### src/rtl/dm_cache_data_arbiter.sv
// ---------------------------------------------------------------------------
// dm_cache_data_arbiter
//
// Shares the single-port cache data BRAM (1-cycle read latency, write-first)
// between the CPU pipeline and the refill/writeback engine. At most one access
// is granted per cycle. The CPU has priority, but a fill request that keeps
// losing is forced through after STARVE_LIMIT cycles. fill_lock gives the refill
// engine exclusive use of the port for multi-cycle line bursts. Read data is
// routed back to whichever requester issued the read, one cycle after its grant.
//
// Ports:
//   clk, rst                    clock, asynchronous active-low reset
//   cpu_req_*                   CPU request channel (valid/ready/we/index/data)
//   cpu_rsp_valid/data          CPU read response (cannot be back-pressured)
//   fill_req_*                  refill engine request channel
//   fill_lock                   refill engine holds exclusive port ownership
//   fill_rsp_valid/data         refill engine read response
//   bram_ena/wea/addra/dina     BRAM port drive
//   bram_douta                  BRAM read data, valid 1 cycle after a read enable
// ---------------------------------------------------------------------------
module dm_cache_data_arbiter #(
    parameter  int SET_NUM      = 32,
    parameter  int STARVE_LIMIT = 4,
    parameter  int DATA_W       = 32,
    localparam int IW           = $clog2(SET_NUM)
) (
    input  logic              clk,
    input  logic              rst,

    input  logic              cpu_req_valid,
    output logic              cpu_req_ready,
    input  logic              cpu_req_we,
    input  logic [IW-1:0]     cpu_req_index,
    input  logic [DATA_W-1:0] cpu_req_data,
    output logic              cpu_rsp_valid,
    output logic [DATA_W-1:0] cpu_rsp_data,

    input  logic              fill_req_valid,
    output logic              fill_req_ready,
    input  logic              fill_req_we,
    input  logic [IW-1:0]     fill_req_index,
    input  logic [DATA_W-1:0] fill_req_data,
    input  logic              fill_lock,
    output logic              fill_rsp_valid,
    output logic [DATA_W-1:0] fill_rsp_data,

    output logic              bram_ena,
    output logic              bram_wea,
    output logic [IW-1:0]     bram_addra,
    output logic [DATA_W-1:0] bram_dina,
    input  logic [DATA_W-1:0] bram_douta
);

    typedef logic [DATA_W-1:0] cache_data_type;

    localparam int CW = $clog2(STARVE_LIMIT + 1);
    localparam logic [CW-1:0] CNT_MAX = CW'(STARVE_LIMIT);

    typedef enum logic [1:0] {
        OWN_NONE = 2'd0,
        OWN_CPU  = 2'd1,
        OWN_FILL = 2'd2
    } owner_e;

    logic [CW-1:0]  starve_cnt_q, starve_cnt_d;
    owner_e         rd_owner_q, rd_owner_d;
    logic [IW-1:0]  addra_q, addra_d;
    cache_data_type dina_q, dina_d;

    logic force_fill;
    logic cpu_grant;
    logic fill_grant;
    logic sel_we;

    // Ready depends only on valids, lock and the starvation force, never on
    // the requester's own we/index/data.
    always_comb begin
        force_fill = (starve_cnt_q == CNT_MAX);
        if (fill_lock) begin
            cpu_req_ready  = 1'b0;
            fill_req_ready = 1'b1;
        end else begin
            cpu_req_ready  = !(force_fill && fill_req_valid);
            fill_req_ready = !cpu_req_valid || force_fill;
        end
    end

    assign cpu_grant  = cpu_req_valid  && cpu_req_ready;
    assign fill_grant = fill_req_valid && fill_req_ready;

    always_comb begin
        sel_we       = 1'b0;
        addra_d      = addra_q;
        dina_d       = dina_q;
        rd_owner_d   = OWN_NONE;
        starve_cnt_d = starve_cnt_q;

        if (fill_grant) begin
            sel_we  = fill_req_we;
            addra_d = fill_req_index;
            dina_d  = fill_req_data;
            if (!fill_req_we) rd_owner_d = OWN_FILL;
        end else if (cpu_grant) begin
            sel_we  = cpu_req_we;
            addra_d = cpu_req_index;
            dina_d  = cpu_req_data;
            if (!cpu_req_we) rd_owner_d = OWN_CPU;
        end

        // Lock cycles with a fill pending are fill grants, so they clear too.
        if (!fill_req_valid || fill_grant) begin
            starve_cnt_d = '0;
        end else if (starve_cnt_q != CNT_MAX) begin
            starve_cnt_d = starve_cnt_q + 1'b1;
        end
    end

    always_ff @(posedge clk or negedge rst) begin
        if (!rst) begin
            starve_cnt_q <= '0;
            rd_owner_q   <= OWN_NONE;
            addra_q      <= '0;
            dina_q       <= '0;
        end else begin
            starve_cnt_q <= starve_cnt_d;
            rd_owner_q   <= rd_owner_d;
            addra_q      <= addra_d;
            dina_q       <= dina_d;
        end
    end

    // The BRAM port is driven combinationally so a read granted in cycle T
    // returns data in T+1. Address/data hold their last granted values when
    // idle; the port is forced quiet while reset is asserted because the
    // ready outputs (and thus grants) stay live during reset.
    always_comb begin
        bram_ena   = rst && (cpu_grant || fill_grant);
        bram_wea   = bram_ena && sel_we;
        bram_addra = rst ? addra_d : '0;
        bram_dina  = rst ? dina_d  : '0;
    end

    always_comb begin
        cpu_rsp_valid  = (rd_owner_q == OWN_CPU);
        fill_rsp_valid = (rd_owner_q == OWN_FILL);
        cpu_rsp_data   = cpu_rsp_valid  ? bram_douta : '0;
        fill_rsp_data  = fill_rsp_valid ? bram_douta : '0;
    end

endmodule

### config.mk
export PLATFORM = asap7
export DESIGN_NAME = dm_cache_data_arbiter
export DESIGN_NICKNAME = d
export VERILOG_FILES = /design/src/rtl/dm_cache_data_arbiter.sv
export SDC_FILE = /design/constraint.sdc
export NUM_CORES = 1
export LEC_CHECK = 0
export BUFFER_PORTS_ARGS = -buffer_cell BUFx2_ASAP7_75t_R
export CAP_MARGIN = 20
export CORE_MARGIN = 1
export CORE_UTILIZATION = 52
export CORNER = BC
export DETAILED_ROUTE_END_ITERATION = 7
export GPL_ROUTABILITY_DRIVEN = 0
export PLACE_DENSITY = 0.91
export SLEW_MARGIN = 20
export SYNTH_ARGS = -nofsm -noshare
export SYNTH_HDL_FRONTEND = slang
export SYNTH_SLANG_ARGS = --single-unit
### constraint.sdc
# times in ps, capacitances in fF
create_clock -name clk -period 410 [get_ports clk]
set_clock_uncertainty 15 [all_clocks]
set_input_delay 0 -clock clk [delete_from_list [all_inputs] [get_ports clk]]
set_output_delay 0 -clock clk [all_outputs]
set_load 2 [all_outputs]
---- Word-level counts from Yosys, hierarchy flattened ----
Index checks and enable logic that the tools add are counted.
cells by class
  multiplexer cells ....................... 18
  equal/unequal tests ..................... 4
  add/subtract/negate cells ............... 1
  reductions and logical operators ........ 12
operators with widths
  cell                                           count
  two-way mux 32 bit                             5
  two-way mux 5 bit                              3
  two-way mux 1 bit                              6
  two-way mux 3 bit                              2
  logical AND 1 bit                              5
  two-way mux 2 bit                              2
  adder 3 x 1 -> 3 bit, second input constant    1
  == test 3 bit, second input constant           1
  zero test 1 bit                                3
  logical OR 1 bit                               3
  inequality test 3 bit, second input constant   1
  == test 2 x 1 -> 1 bit, second input constant  1
  == test 2 bit, second input constant           1
  nonzero test 2 bit                             1
storage, ports and cells
  word-level logic and storage cells ...... 39
  input bits .............................. 113
  output and inout port bits .............. 107
  flip-flop bits (word level) ............. 42

---- Longest topological paths before layout ----
Gate-level depths: netlist of the first run.
  depth in word-level cells ............... 8
  depth in mapped cells ................... 7
  mapped depth without buffers ............ 4

---- Worst setup path after synthesis of the first run ----
Ideal clock, no wire load.
  path type ............................... register to register
  start point ............................. register starve_cnt_q[2]
  end point ............................... register dina_q[2]
  arrival ................................. 147.9 ps
  stages on the path, launching flop included .. 7
  setup time .............................. 14.7 ps
  required time ........................... 380.3 ps
  buffers on the path ..................... 2
  clock period less this slack ............ 177.5 ps
  slack ................................... 232.5 ps
  path through ............................ DFFASRHQNx1 -> INVx1 -> AND3x2 -> BUFx4f -> BUFx6f -> OA211x2 -> OR3x1
on the way
  word-level cells in the longest chain between the ends .. 7
  elaborated cells between the ends (all ways) .. 10
  those cells by class .................... 1 x eq/ne; 4 x mux; 5 x reduce/logical
ends and longest elaborated chain
  item                    RTL line  text
  start, declared         65        logic [CW-1:0] starve_cnt_q, starve_cnt_d;
  start signal, assigned  125       starve_cnt_q <= starve_cnt_d;
  == test 3 bit *         78        force_fill = (starve_cnt_q == CNT_MAX);
  logical AND 1 bit       83        cpu_req_ready = !(force_fill && fill_req_valid);
  zero test 1 bit         83
  two-way mux 1 bit       79        if (fill_lock) begin
  logical AND 1 bit       88        assign cpu_grant = cpu_req_valid && cpu_req_ready;
  two-way mux 32 bit      103       end else if (cpu_grant) begin
  two-way mux 32 bit *    98        if (fill_grant) begin
  via dina_d[2]           68        cache_data_type dina_q, dina_d;
  end signal, assigned    128       dina_q <= dina_d;
  end, declared           68
Mark *: on every way through the listed nets, which the timed path passes. The rest lies on a longest branch.
A chain may end at the register's enable or synchronous reset.

---- Final worst setup path of the first run ----
  start point ............................. register starve_cnt_q[0]
  end point ............................... output port bram_dina[18]
on the way
  word-level cells in the longest chain between the ends .. 8
  elaborated cells between the ends (all ways) .. 11
  those cells by class .................... 1 x eq/ne; 5 x mux; 5 x reduce/logical
ends and longest elaborated chain
  item                  RTL line  text
  == test 3 bit *       78
  logical AND 1 bit     83
  zero test 1 bit       83
  two-way mux 1 bit     79
  logical AND 1 bit     88
  two-way mux 32 bit    103
  two-way mux 32 bit *  98
  two-way mux 32 bit *  140       bram_dina = rst ? dina_d : '0;
  end, declared         50        output logic [DATA_W-1:0] bram_dina,
Every way passes the cells marked *; elsewhere a longest branch is shown, timed or not.

==> results of run 1 <==
==> layout make-up <==
cell class | count | share of cell area [%]
multi-input combinational | 346 | 41.5
sequential | 42 | 17.9
clock buffer | 6 | 0.671
tap | 78 | 2.55
timing repair buffer | 422 | 34.6
tie | 42 | 2.06
inverter | 9 | 0.491
clock inverter | 2 | 0.213
==> power breakdown <==
group / switching (µW) / total [µW] / internal, µW
clock network: 59.1 / 96.2 / 37.2
registers: 11.0 / 155 / 144
logic: 111 / 248 / 137
total: 181 / 499 / 317
==> path summary, 6_finish.rpt <==
path                            startpoint         endpoint  slack, ps  depth (start not counted)
min reg2reg                starve_cnt_q[0]  starve_cnt_q[0]         47                          1
max                        starve_cnt_q[0]    bram_dina[18]         84                          5
max reg2reg                starve_cnt_q[0]       dina_q[14]        116                          6
max in group asynchronous              rst        dina_q[6]        312                          4
min                             cpu_req_we    rd_owner_q[0]        0.8                          7
min in group asynchronous              rst        dina_q[1]          3                          3
==> sequential cells by signal, indices dropped and copies added, names as in the netlist <==
name / flops
dina_q: 32
addra_q: 5
starve_cnt_q: 3
rd_owner_q: 2
==> per-layer routing <==
layer	part of all wire (%)	vias up	global-route usage, %	routed length, µm
M5	5.9	0	4.97	122
M3	51	783	29.4	1060
M1	-	2499	-	-
M2	28	3517	28.9	582
M7	0	-	0	0
M4	14	165	4.59	294
M6	0	0	0	0
==> cells in the final DEF (no fill, tap or decap), types with 2 or more instances in the layout <==
cell type | synthesis | layout
AO21x1_ASAP7_75t_R | 39 | 39
INVx1_ASAP7_75t_R | 6 | 6
DFFASRHQNx1_ASAP7_75t_R | 42 | 42
BUFx2_ASAP7_75t_R | 41 | 422
NOR2x1_ASAP7_75t_R | 36 | 36
TIEHIx1_ASAP7_75t_R | 1 | 42
AND2x2_ASAP7_75t_R | 4 | 4
OA21x2_ASAP7_75t_R | 3 | 3
OA211x2_ASAP7_75t_R | 37 | 37
AND3x1_ASAP7_75t_R | 93 | 93
INVx2_ASAP7_75t_R | 3 | 3
AND3x2_ASAP7_75t_R | 11 | 11
OA31x2_ASAP7_75t_R | 36 | 36
AND4x1_ASAP7_75t_R | 39 | 39
OR3x1_ASAP7_75t_R | 40 | 40
BUFx3_ASAP7_75t_R | 6 | 5
OR4x1_ASAP7_75t_R | 2 | 2
NAND2x1_ASAP7_75t_R | 3 | 3
==> metrics by stage <==
stage | setup WS (ps) | hold WS [ps] | instance area, µm² | instances | total power, µW
6_report | 84.3 | 0.842 | 89.1 | 947 | 499
5_1_grt | 82.2 | -0.348 | 89.1 | 947 | 511
4_1_cts | 98.5 | -28.9 | 85.7 | 900 | 479
3_5_place_dp | 146 | -7.55 | 73.9 | 741 | 348
3_3_place_gp | 147 | -7.53 | 73.9 | 741 | 346
2_1_floorplan | 232 | -31.9 | 60.4 | 497 | 290
==> cell families after synthesis <==
group,count (synthesis),share of synthesized area [%]
AOI/OAI and AO/OA,116,27.4
xor gates and xnor gates,1,0.274
buffers and inverters,67,9.58
DFF,42,27.2
other,1,0.0747
and+or+nand+nor,229,35.5
==> tightest hold or removal path, cell delays in order <==
cell,delay (ps)
BUFx2_ASAP7_75t_R,10
BUFx2_ASAP7_75t_R,12
BUFx2_ASAP7_75t_R,12
OR3x1_ASAP7_75t_R,10
BUFx2_ASAP7_75t_R,12
INVx1_ASAP7_75t_R,4
BUFx2_ASAP7_75t_R,12
==> results.rst, run 1 <==
.. list-table::
   :header-rows: 1

   * - Metric
     - Value
   * - Detailed-route via count
     - 6,964
   * - Die Outline Area
     - approximately 160 µm²
   * - Violation count after the first detailed-routing iteration
     - between 150 and 200
   * - Status
     - completed
   * - Worst slew margin relative to its limit
     - 21.8%
   * - CTS Root Buffer Type
     - BUFx2_ASAP7_75t_R
   * - Mean instance size in the synthesized netlist
     - roughly 0.13 µm²
   * - Buffers from clock root to sink, at most
     - 2
   * - Ranking of synthesized cells by instance count
     - 93 x AND3x1_ASAP7_75t_R, 42 x DFFASRHQNx1_ASAP7_75t_R, 41 x BUFx2_ASAP7_75t_R
   * - Standard cell with the maximum stage delay on the critical path
     - OR3x1_ASAP7_75t_R
   * - Unrepaired setup endpoints after global routing
     - false
   * - GRT Overall Usage
     - between 10 and 15%
   * - Wire length of the first global-routing pass
     - between 2 and 3 mm
   * - Type of the worst setup path
     - flip-flop to output port
   * - Post-DP HPWL
     - between 1 and 1.5 mm
   * - Slew at the pin closest to its max-slew limit
     - about 250 ps
   * - Floorplan core area
     - 111 µm²
   * - Finished Core Util
     - ~80%
   * - Clock tree from TritonCTS
     - done
   * - Max capacitance violation total
     - 0
   * - Leakage dissipation
     - slightly above 0.05 µW
   * - Fraction of registers with async set or reset after synthesis
     - 100%
   * - CP Capture Type
     - output port
   * - Fill count
     - between 400 and 500
   * - Power per unit of standard cell area
     - approximately 5600 mW/mm²
   * - Synth top area share
     - 27.2%
   * - Setup-failing EPs final
     - 0
   * - Min Clock Period, post-route
     - between 300 and 400 ps
   * - Number of buffers and inverters on the critical path
     - 2
   * - Avg Vias per Cell
     - 7.35
   * - Number of CTS-inserted buffers
     - 5
   * - IO Count
     - 220
   * - Final WL
     - 2.06 mm
   * - Chip width
     - ~13 µm
   * - Fmax
     - 3.07 GHz
   * - Post_cts resized
     - 0
   * - Layout cell share with drive strength beyond 1
     - between 60% and 70%
   * - Synthesis-stage register bit count
     - 42
   * - Arrival time worst endpoint
     - a little over 300 ps
   * - Cell type with the highest aggregate area in the netlist
     - DFFASRHQNx1_ASAP7_75t_R
   * - Height of the chip
     - 12.6 µm
   * - Storage element area
     - around 16 µm²
   * - Effective utilization at floorplan
     - a little over half
   * - Htree depth
     - 2
   * - Total of buffers placed on input and output ports
     - approximately 220
   * - Skew-Pair Late Insertion Delay
     - around 43 ps
   * - Final Hold Violating Endpoints
     - 0
   * - Number of global-route vias before repair
     - slightly above 6,000
   * - Drt wl/cell
     - 2.17 µm
   * - First-pass iteration count of the detailed router
     - 4
   * - Worst min-delay path category
     - input port to flip-flop
   * - Setup TNS Final
     - 0 ps
   * - Most instantiated flip-flop cell in the synthesis netlist
     - DFFASRHQNx1_ASAP7_75t_R
   * - Post-CTS Setup Repair Bufs
     - 0
   * - Share of synthesized area occupied by flip-flops and latches
     - a little over a quarter
   * - Total clock sinks
     - 42
   * - Layout overhead on the synthesized area
     - 52.1%
   * - Maximum single-stage delay on the critical path
     - 96 ps
   * - List of cells traversed by the critical path
     - INVx2 -> OR3x1 -> AND3x2 -> OA31x2 -> BUFx2
   * - Diode count
     - 0
   * - Post-synthesis instance total
     - approximately 460
   * - Dominant cell by count in the synthesized netlist
     - AND3x1_ASAP7_75t_R
   * - Post-layout nets
     - 981
   * - Worst IR Drop VDD
     - approximately 2600 µV
   * - Unique cell type count in the Yosys netlist
     - 24
   * - Area used by multi-input combinational logic
     - ~37 µm²
   * - Count of synthesis-stage warnings from yosys
     - 1
   * - CTS Hold Bufs
     - ~150
   * - Area of the mapped netlist
     - just under 60 µm²
   * - Leading post-synthesis cells by cell area
     - DFFASRHQNx1_ASAP7_75t_R 27%, AND3x1_ASAP7_75t_R 14%, OA31x2_ASAP7_75t_R 13%
   * - Fraction of the cycle the final worst path needs
     - 79.5%
   * - Clock transition at path regs
     - ~33 ps
   * - CP delay by family, top
     - simple AND/OR/NAND/NOR gates
   * - Gr ovfl total
     - 0
   * - Maximum number of pins on one net before global-route repair
     - 81
   * - Remaining design rule violation count
     - 0
   * - Data required time at the worst endpoint
     - about 400 ps
   * - Type of origin of the critical path
     - flip-flop
   * - Final antenna-violating net count
     - 0
   * - Number of max-slew violations in the final report
     - 0
   * - Crit path max fanout
     - 39
   * - Site Rows
     - 39
Power figures use the tool's default switching activity.
==> run 2, diff against run 1 <==
--- a/config.mk
+++ b/config.mk
@@ -5,14 +5,15 @@
 export SDC_FILE = /design/constraint.sdc
 export NUM_CORES = 1
 export LEC_CHECK = 0
+export ABC_AREA = 1
 export BUFFER_PORTS_ARGS = -buffer_cell BUFx2_ASAP7_75t_R
 export CAP_MARGIN = 20
 export CORE_MARGIN = 1
-export CORE_UTILIZATION = 52
+export CORE_UTILIZATION = 48
 export CORNER = BC
 export DETAILED_ROUTE_END_ITERATION = 7
 export GPL_ROUTABILITY_DRIVEN = 0
-export PLACE_DENSITY = 0.91
+export PLACE_DENSITY = 0.87
 export SLEW_MARGIN = 20
 export SYNTH_ARGS = -nofsm -noshare
 export SYNTH_HDL_FRONTEND = slang
==> constraint.sdc (replaced) <==
# times in ps, capacitances in fF
create_clock -name clk -period 341 [get_ports clk]
set_clock_uncertainty 15 [all_clocks]
set_input_delay 0 -clock clk [delete_from_list [all_inputs] [get_ports clk]]
set_output_delay 0 -clock clk [all_outputs]
set_load 2 [all_outputs]
==> results.rst, run 2 <==
.. list-table::
   :header-rows: 1

   * - Metric
     - Value
   * - Status
     - finished, violations left
   * - Violations in the final reports
     - negative hold slack
   * - Registers with the highest flip-flop counts
     - dina_q: 32 flops, addra_q: 5 flops, starve_cnt_q: 3 flops
   * - IO Count
     - 220
   * - Skew-Pair Late Insertion Delay
     - roughly 42 ps
   * - Avg Vias per Cell
     - approximately 6.4
   * - Post-synthesis instance total
     - ~440
   * - Worst IR Drop VDD
     - 2880 µV
   * - Final worst slack
     - 23.3 ps
   * - Maximum number of pins on one net before global-route repair
     - between 40 and 50
   * - Violation count after the first detailed-routing iteration
     - 63
   * - Largest reg by FF count
     - dina_q
   * - Post_cts resized
     - 0
   * - Synthesis-stage register bit count
     - 42
   * - Final Hold Violating Endpoints
     - 1
   * - Post-layout nets
     - 1,019
   * - Dominant cell by count in the synthesized netlist
     - AOI21x1_ASAP7_75t_R
   * - R2R Path End
     - dina_q[22]
   * - Drt wl/cell
     - around 2.1 µm
   * - R2R Path Start
     - starve_cnt_q[0]
   * - Clock tree from TritonCTS
     - done
   * - Area of the mapped netlist
     - approximately 54 µm²
   * - Synth top area share
     - ~30%
   * - Floorplan core area
     - 108 µm²
   * - Type of origin of the critical path
     - flip-flop
   * - Final antenna-violating net count
     - 0
   * - Worst slew margin relative to its limit
     - roughly 47%
   * - Detailed-route via count
     - 6,293
   * - Diode count
     - 0
   * - Sequential share of power
     - between 20% and 30%
   * - Most used cell, CP
     - NAND2x2_ASAP7_75t_R
   * - Origin of the worst min-delay path
     - cpu_req_index[4]
   * - Standard cell with the maximum stage delay on the critical path
     - DFFASRHQNx1_ASAP7_75t_R
   * - Setup TNS Final
     - 0 ps
   * - Clock share of power
     - about a fifth
   * - Most frequent standard cell in the layout excluding fill and tap cells
     - BUFx2_ASAP7_75t_R
   * - Number of max-slew violations in the final report
     - 0
   * - Max FFs per register
     - 32
   * - Number of cells traversed by the worst register-to-register path
     - 7
   * - Die Outline Area
     - ~160 µm²
   * - Worst min-delay path category
     - input port to flip-flop
   * - Cell type with the highest aggregate area in the netlist
     - DFFASRHQNx1_ASAP7_75t_R
   * - Fmax
     - between 3 and 4 GHz
   * - Mean instance size in the synthesized netlist
     - ~0.12 µm²
   * - CP Capture Type
     - output port
   * - Cell-internal power
     - between 300 and 400 µW
   * - Total clock sinks
     - 42
   * - Share of synthesized area occupied by flip-flops and latches
     - 29.7%
   * - Combinational power share
     - 49.8%
   * - Remaining design rule violation count
     - 0
   * - Min Clock Period, post-route
     - about 320 ps
   * - Height of the chip
     - between 10 and 15 µm
   * - Wire length of the first global-routing pass
     - around 2.7 mm
   * - First-pass iteration count of the detailed router
     - 4
   * - Maximum single-stage delay on the critical path
     - ~64 ps
   * - Number of CTS-inserted buffers
     - 5
   * - Layout cell share with drive strength beyond 1
     - between 50% and 60%
   * - Hold path endpoint
     - addra_q[4]
   * - Count of synthesis-stage warnings from yosys
     - 1
   * - Pre-CTS worst setup slack
     - ~90 ps
   * - Post-CTS Setup Repair Bufs
     - 0
   * - Worst-case hold slack
     - -0.361 ps
   * - Type of the worst setup path
     - flip-flop to output port
   * - Number of global-route vias before repair
     - between 5,000 and 6,000
   * - Crit path max fanout
     - 39
   * - CTS Root Buffer Type
     - BUFx2_ASAP7_75t_R
   * - Unique cell type count in the Yosys netlist
     - 22
   * - Switch share
     - approximately two fifths
   * - Most frequent cells in the layout
     - 455 x BUFx2_ASAP7_75t_R, 74 x AOI21x1_ASAP7_75t_R, 65 x AND3x1_ASAP7_75t_R, 56 x NAND2x1_ASAP7_75t_R, 46 x INVx1_ASAP7_75t_R
   * - WHS Path Cells
     - 7
   * - Arrival time worst endpoint
     - 303 ps
   * - Layout overhead on the synthesized area
     - 65.6%
   * - Leading post-synthesis cells by cell area
     - DFFASRHQNx1_ASAP7_75t_R 30%, AOI21x1_ASAP7_75t_R 16%, AND3x1_ASAP7_75t_R 11%
   * - Final WL
     - between 2 and 2.5 mm
   * - Switching pwr
     - 239 µW
   * - Site Rows
     - 38
   * - Most instantiated flip-flop cell in the synthesis netlist
     - DFFASRHQNx1_ASAP7_75t_R
   * - List of cells traversed by the critical path
     - NAND3x2 -> NAND2x2 -> NAND2x2 -> BUFx3 -> OAI21x1 -> AOI21x1 -> BUFx2
   * - Htree depth
     - 2
   * - Max capacitance violation total
     - 0
   * - Effective utilization at floorplan
     - 49.5%
   * - Gr ovfl total
     - 0
   * - Ranking of synthesized cells by instance count
     - 74 x AOI21x1_ASAP7_75t_R, 65 x AND3x1_ASAP7_75t_R, 56 x NAND2x1_ASAP7_75t_R
   * - Total of buffers placed on input and output ports
     - ~220
   * - Chip width
     - around 13 µm
   * - Setup-failing EPs final
     - 0
   * - Leakage dissipation
     - 0.0487 µW
   * - Unrepaired setup endpoints after global routing
     - false
   * - Worst R2R Setup Slack
     - 56 ps
   * - Post-DP HPWL
     - approximately 1.1 mm
   * - Power per unit of standard cell area
     - 6920 mW/mm²
   * - GRT Overall Usage
     - ~13%
   * - Data required time at the worst endpoint
     - 326 ps
   * - Buffers from clock root to sink, at most
     - 2
   * - Slew at the pin closest to its max-slew limit
     - 168 ps
   * - CTS Hold Bufs
     - roughly 150
   * - Fraction of registers with async set or reset after synthesis
     - 100%
   * - Clock transition at path regs
     - ~33 ps
   * - Fraction of the cycle the final worst path needs
     - between 90% and 100%
## run 2: layer usage
metal	vias to the layer above	routed length [µm]	GRT usage [%]
M7	-	0	0
M6	0	0	0
M5	0	110	4.30
M4	127	256	5.25
M3	605	1110	27.4
M2	3263	549	24.0
M1	2298	-	-
## run 2: kinds of logic after synthesis
| kind of cell | Yosys count | synth area share (%) |
|---|---|---|
| AOI/OAI and AO/OA | 114 | 24.9 |
| xor gates and xnor gates | 1 | 0.300 |
| buffers and inverters | 85 | 10.7 |
| other | 1 | 0.0817 |
| and+or+nand+nor | 192 | 34.3 |
| DFF | 42 | 29.7 |
## run 2: how the worst max path moves through the flow
stage	start	endpoint	slack, ps	cells after the start
after global routing	starve_cnt_q[0]	bram_dina[30]	19	7
after CTS	starve_cnt_q[0]	bram_dina[26]	42	7
after global placement	starve_cnt_q[0]	bram_wea	96	7
after detailed placement	starve_cnt_q[0]	bram_dina[26]	91	7
after floorplan	starve_cnt_q[0]	dina_q[21]	144	7
final	starve_cnt_q[0]	bram_dina[30]	23	7
## run 2: critical path, delay by kind of cell, from the launching register on
kind | cells | cell delay, ps
flops | 1 | 64
compound gates | 2 | 44
buf+inv | 2 | 80
simple gates | 3 | 52
## run 2: layout make-up
class	count	area, µm²
tie	42	1.84
sequential	42	15.9
timing repair buffer	460	33.8
inverter	48	2.14
fill	358	19.4
clock buffer	7	0.831
multi-input combinational	307	31.8
tap	76	2.22
clock inverter	1	0.0729
## run 2: through the flow
stage	instance area (µm²)	hold slack (ps)	cells	utilization, %	total power [µW]
CTS	83.0	-33.8	906	76.9	576
finish	88.6	-0.361	983	82.1	613
global placement	70.9	-3.82	744	65.6	403
global route	88.6	-0.128	983	82.1	627
detailed placement	70.9	-4.42	744	65.6	407
floorplan	55.3	-31.9	476	-	334
## run 2: power groups by stage
stage,sequential (µW),combinational [µW],clock (µW)
after CTS,179,273,124
after global routing,181,315,131
after floorplan,182,152,0
after global placement,183,220,0
final,180,306,128
after detailed placement,183,223,0
==> run 3, diff against run 2 <==
--- a/config.mk
+++ b/config.mk
@@ -5,15 +5,15 @@
 export SDC_FILE = /design/constraint.sdc
 export NUM_CORES = 1
 export LEC_CHECK = 0
-export ABC_AREA = 1
 export BUFFER_PORTS_ARGS = -buffer_cell BUFx2_ASAP7_75t_R
 export CAP_MARGIN = 20
 export CORE_MARGIN = 1
-export CORE_UTILIZATION = 48
+export CORE_UTILIZATION = 49
 export CORNER = BC
 export DETAILED_ROUTE_END_ITERATION = 7
 export GPL_ROUTABILITY_DRIVEN = 0
 export PLACE_DENSITY = 0.87
+export SKIP_LAST_GASP = 1
 export SLEW_MARGIN = 20
 export SYNTH_ARGS = -nofsm -noshare
 export SYNTH_HDL_FRONTEND = slang
==> results.rst, run 3 (synthesis results as in run 1) <==
.. list-table::
   :header-rows: 1

   * - Metric
     - Value
   * - Type of origin of the critical path
     - flip-flop
   * - Sequential share of power
     - a little under a third
   * - Gr ovfl total
     - 0
   * - Site Rows
     - 40
   * - Fraction of the cycle the final worst path needs
     - a little under 90%
   * - GRT Overall Usage
     - a little over an eighth
   * - Setup-failing EPs final
     - 0
   * - GR M3 Demand/Resource
     - slightly below 30%
   * - Fmax
     - roughly 3.4 GHz
   * - Final WL
     - around 2.1 mm
   * - Htree depth
     - 2
   * - Fill count
     - roughly 550
   * - Number of max-slew violations in the final report
     - 0
   * - M2 Resource Use GR
     - a little over a quarter
   * - Final antenna-violating net count
     - 0
   * - Status
     - finished, violations left
   * - Hold path endpoint
     - rd_owner_q[0]
   * - Unrepaired setup endpoints after global routing
     - false
   * - CTS Root Buffer Type
     - BUFx4_ASAP7_75t_R
   * - Layout overhead on the synthesized area
     - 52.8%
   * - Registers with the highest flip-flop counts
     - dina_q: 32 flops, addra_q: 5 flops, starve_cnt_q: 3 flops
   * - Number of global-route vias before repair
     - roughly 6,400
   * - Clock tree from TritonCTS
     - done
   * - IO Count
     - 220
   * - Arrival time worst endpoint
     - roughly 280 ps
   * - Data required time at the worst endpoint
     - 326 ps
   * - Number of CTS-inserted buffers
     - 5
   * - Total of buffers placed on input and output ports
     - ~220
   * - Post-layout nets
     - between 900 and 1,000
   * - Worst R2R Setup Slack
     - ~79 ps
   * - Violation count after the first detailed-routing iteration
     - 172
   * - Worst min-delay path category
     - input port to flip-flop
   * - Worst slew margin relative to its limit
     - roughly 46%
   * - Combinational power share
     - around 50%
   * - Diode count
     - 0
   * - Total clock sinks
     - between 40 and 50
   * - Storage element area
     - between 15 and 20 µm²
   * - Leakage dissipation
     - approximately 0.052 µW
   * - Buffers from clock root to sink, at most
     - 2
   * - Setup TNS Final
     - 0 ps
   * - Wire length of the first global-routing pass
     - between 2 and 3 mm
   * - Crit path max fanout
     - 26
   * - Avg Vias per Cell
     - 7.25
   * - Post_cts resized
     - 0
   * - Drt wl/cell
     - 2.20 µm
   * - First-pass iteration count of the detailed router
     - 4
   * - CP Capture Type
     - output port
   * - Chip width
     - 12.9 µm
   * - Height of the chip
     - around 13 µm
   * - Effective utilization at floorplan
     - ~50%
   * - Post-DP HPWL
     - 1.18 mm
   * - Detailed-route via count
     - just under 7,000
   * - Origin of the worst min-delay path
     - cpu_req_we
   * - Number of cells traversed by the worst register-to-register path
     - 7
   * - Cell-internal power
     - slightly below 400 µW
   * - Min Clock Period, post-route
     - slightly below 300 ps
   * - Power per unit of standard cell area
     - just under 7000 mW/mm²
   * - Switch share
     - around 36%
   * - Area used by multi-input combinational logic
     - between 30 and 40 µm²
   * - M4 track utilization from global routing
     - just over 4%
   * - Type of the worst setup path
     - flip-flop to output port
   * - Max FFs per register
     - 32
   * - Largest reg by FF count
     - dina_q
   * - Worst-case hold slack
     - -0.394 ps
   * - Floorplan core area
     - 118 µm²
   * - Remaining design rule violation count
     - 0
   * - WHS Path Cells
     - 7
   * - Die Outline Area
     - about 170 µm²
   * - Worst IR Drop VDD
     - around 3300 µV
   * - Most frequent cells in the layout
     - 416 x BUFx2_ASAP7_75t_R, 93 x AND3x1_ASAP7_75t_R, 42 x DFFASRHQNx1_ASAP7_75t_R, 42 x TIEHIx1_ASAP7_75t_R, 40 x OR3x1_ASAP7_75t_R
   * - Skew-Pair Late Insertion Delay
     - roughly 42 ps
   * - Violations in the final reports
     - negative hold slack
   * - Most frequent standard cell in the layout excluding fill and tap cells
     - BUFx2_ASAP7_75t_R
   * - Final Hold Violating Endpoints
     - 1
   * - Maximum number of pins on one net before global-route repair
     - 80
   * - Finished Core Util
     - 76.0%
   * - Slew at the pin closest to its max-slew limit
     - between 150 and 200 ps
   * - R2R Path Start
     - starve_cnt_q[0]
   * - R2R Path End
     - dina_q[13]
   * - Max capacitance violation total
     - 0
   * - Layout cell share with drive strength beyond 1
     - between 60% and 70%
   * - Switching pwr
     - ~220 µW
   * - Clock transition at path regs
     - around 19 ps
   * - Clock share of power
     - roughly 20%
   * - Layer carrying the most global-route usage
     - M3
run 3: changes by cell type in the layout (fill, tap and decap cells not counted), moves of 22 or more:
cell,previous run,this run
AOI21x1_ASAP7_75t_R,74,1
AND4x1_ASAP7_75t_R,0,39
NAND2x2_ASAP7_75t_R,22,0
BUFx2_ASAP7_75t_R,455,416
AO21x1_ASAP7_75t_R,1,39
OR3x1_ASAP7_75t_R,0,40
INVx1_ASAP7_75t_R,46,6
OAI21x1_ASAP7_75t_R,38,0
OA211x2_ASAP7_75t_R,0,37
AND3x1_ASAP7_75t_R,65,93
NAND2x1_ASAP7_75t_R,56,3
OA31x2_ASAP7_75t_R,0,36
run 3: area by class of cell:
class | instances | area share (%)
clock buffers | 6 | 0.766
clock inverters | 2 | 0.163
inverters | 9 | 0.489
multi-input cells | 346 | 41.3
flip-flops and latches | 42 | 17.8
well taps | 80 | 2.61
tie cells | 42 | 2.05
repair buffers | 424 | 34.8
run 3: per-stage QoR:
stage,power (µW),instances,hold slack [ps],area [µm²],worst slack (ps)
6_report,603,951,-0.394,89.5,46.1
4_1_cts,579,907,-26.0,86.3,60.3
5_1_grt,616,951,0.202,89.5,43.1
2_1_floorplan,348,497,-31.9,60.4,163
3_5_place_dp,419,746,-6.70,74.3,108
3_3_place_gp,416,746,-7.22,74.3,111
run 3: critical path: stages, from the launching register on:
cell and delay, ps:
DFFASRHQNx1_ASAP7_75t_R 59, INVx2_ASAP7_75t_R 13, OR3x1_ASAP7_75t_R 44, BUFx3_ASAP7_75t_R 43
AND3x2_ASAP7_75t_R 28, OA31x2_ASAP7_75t_R 24, BUFx2_ASAP7_75t_R 16
run 3: layer usage:
metal / vias to the layer above / part of all wire (%) / routed length, µm
M7: - / 0 / 0
M6: 0 / 0 / 0
M5: 0 / 6.5 / 136
M4: 176 / 13 / 277
M3: 719 / 53 / 1120
M2: 3497 / 27 / 562
M1: 2503 / - / -
run 3: worst max-delay path by stage:
stage,from,endpoint
final,starve_cnt_q[0],bram_dina[17]
after global routing,starve_cnt_q[0],bram_dina[14]
after CTS,starve_cnt_q[0],bram_dina[16]
after detailed placement,starve_cnt_q[0],bram_dina[16]
after global placement,starve_cnt_q[0],bram_dina[16]
after floorplan,starve_cnt_q[2],dina_q[2]
run 3: timing repair:
action	in CTS	in global routing
setup buffers	0	0
hold endpoints to repair	56	38
hold buffers	153	44
run 3: power groups by stage:
| stage | sequential, µW | combinational [µW] | clock, µW |
|---|---|---|---|
| 2_1_floorplan | 186 | 162 | 0 |
| 3_3_place_gp | 187 | 229 | 0 |
| 3_5_place_dp | 187 | 232 | 0 |
| 4_1_cts | 183 | 280 | 116 |
| 5_1_grt | 184 | 310 | 122 |
| 6_report | 183 | 301 | 119 |
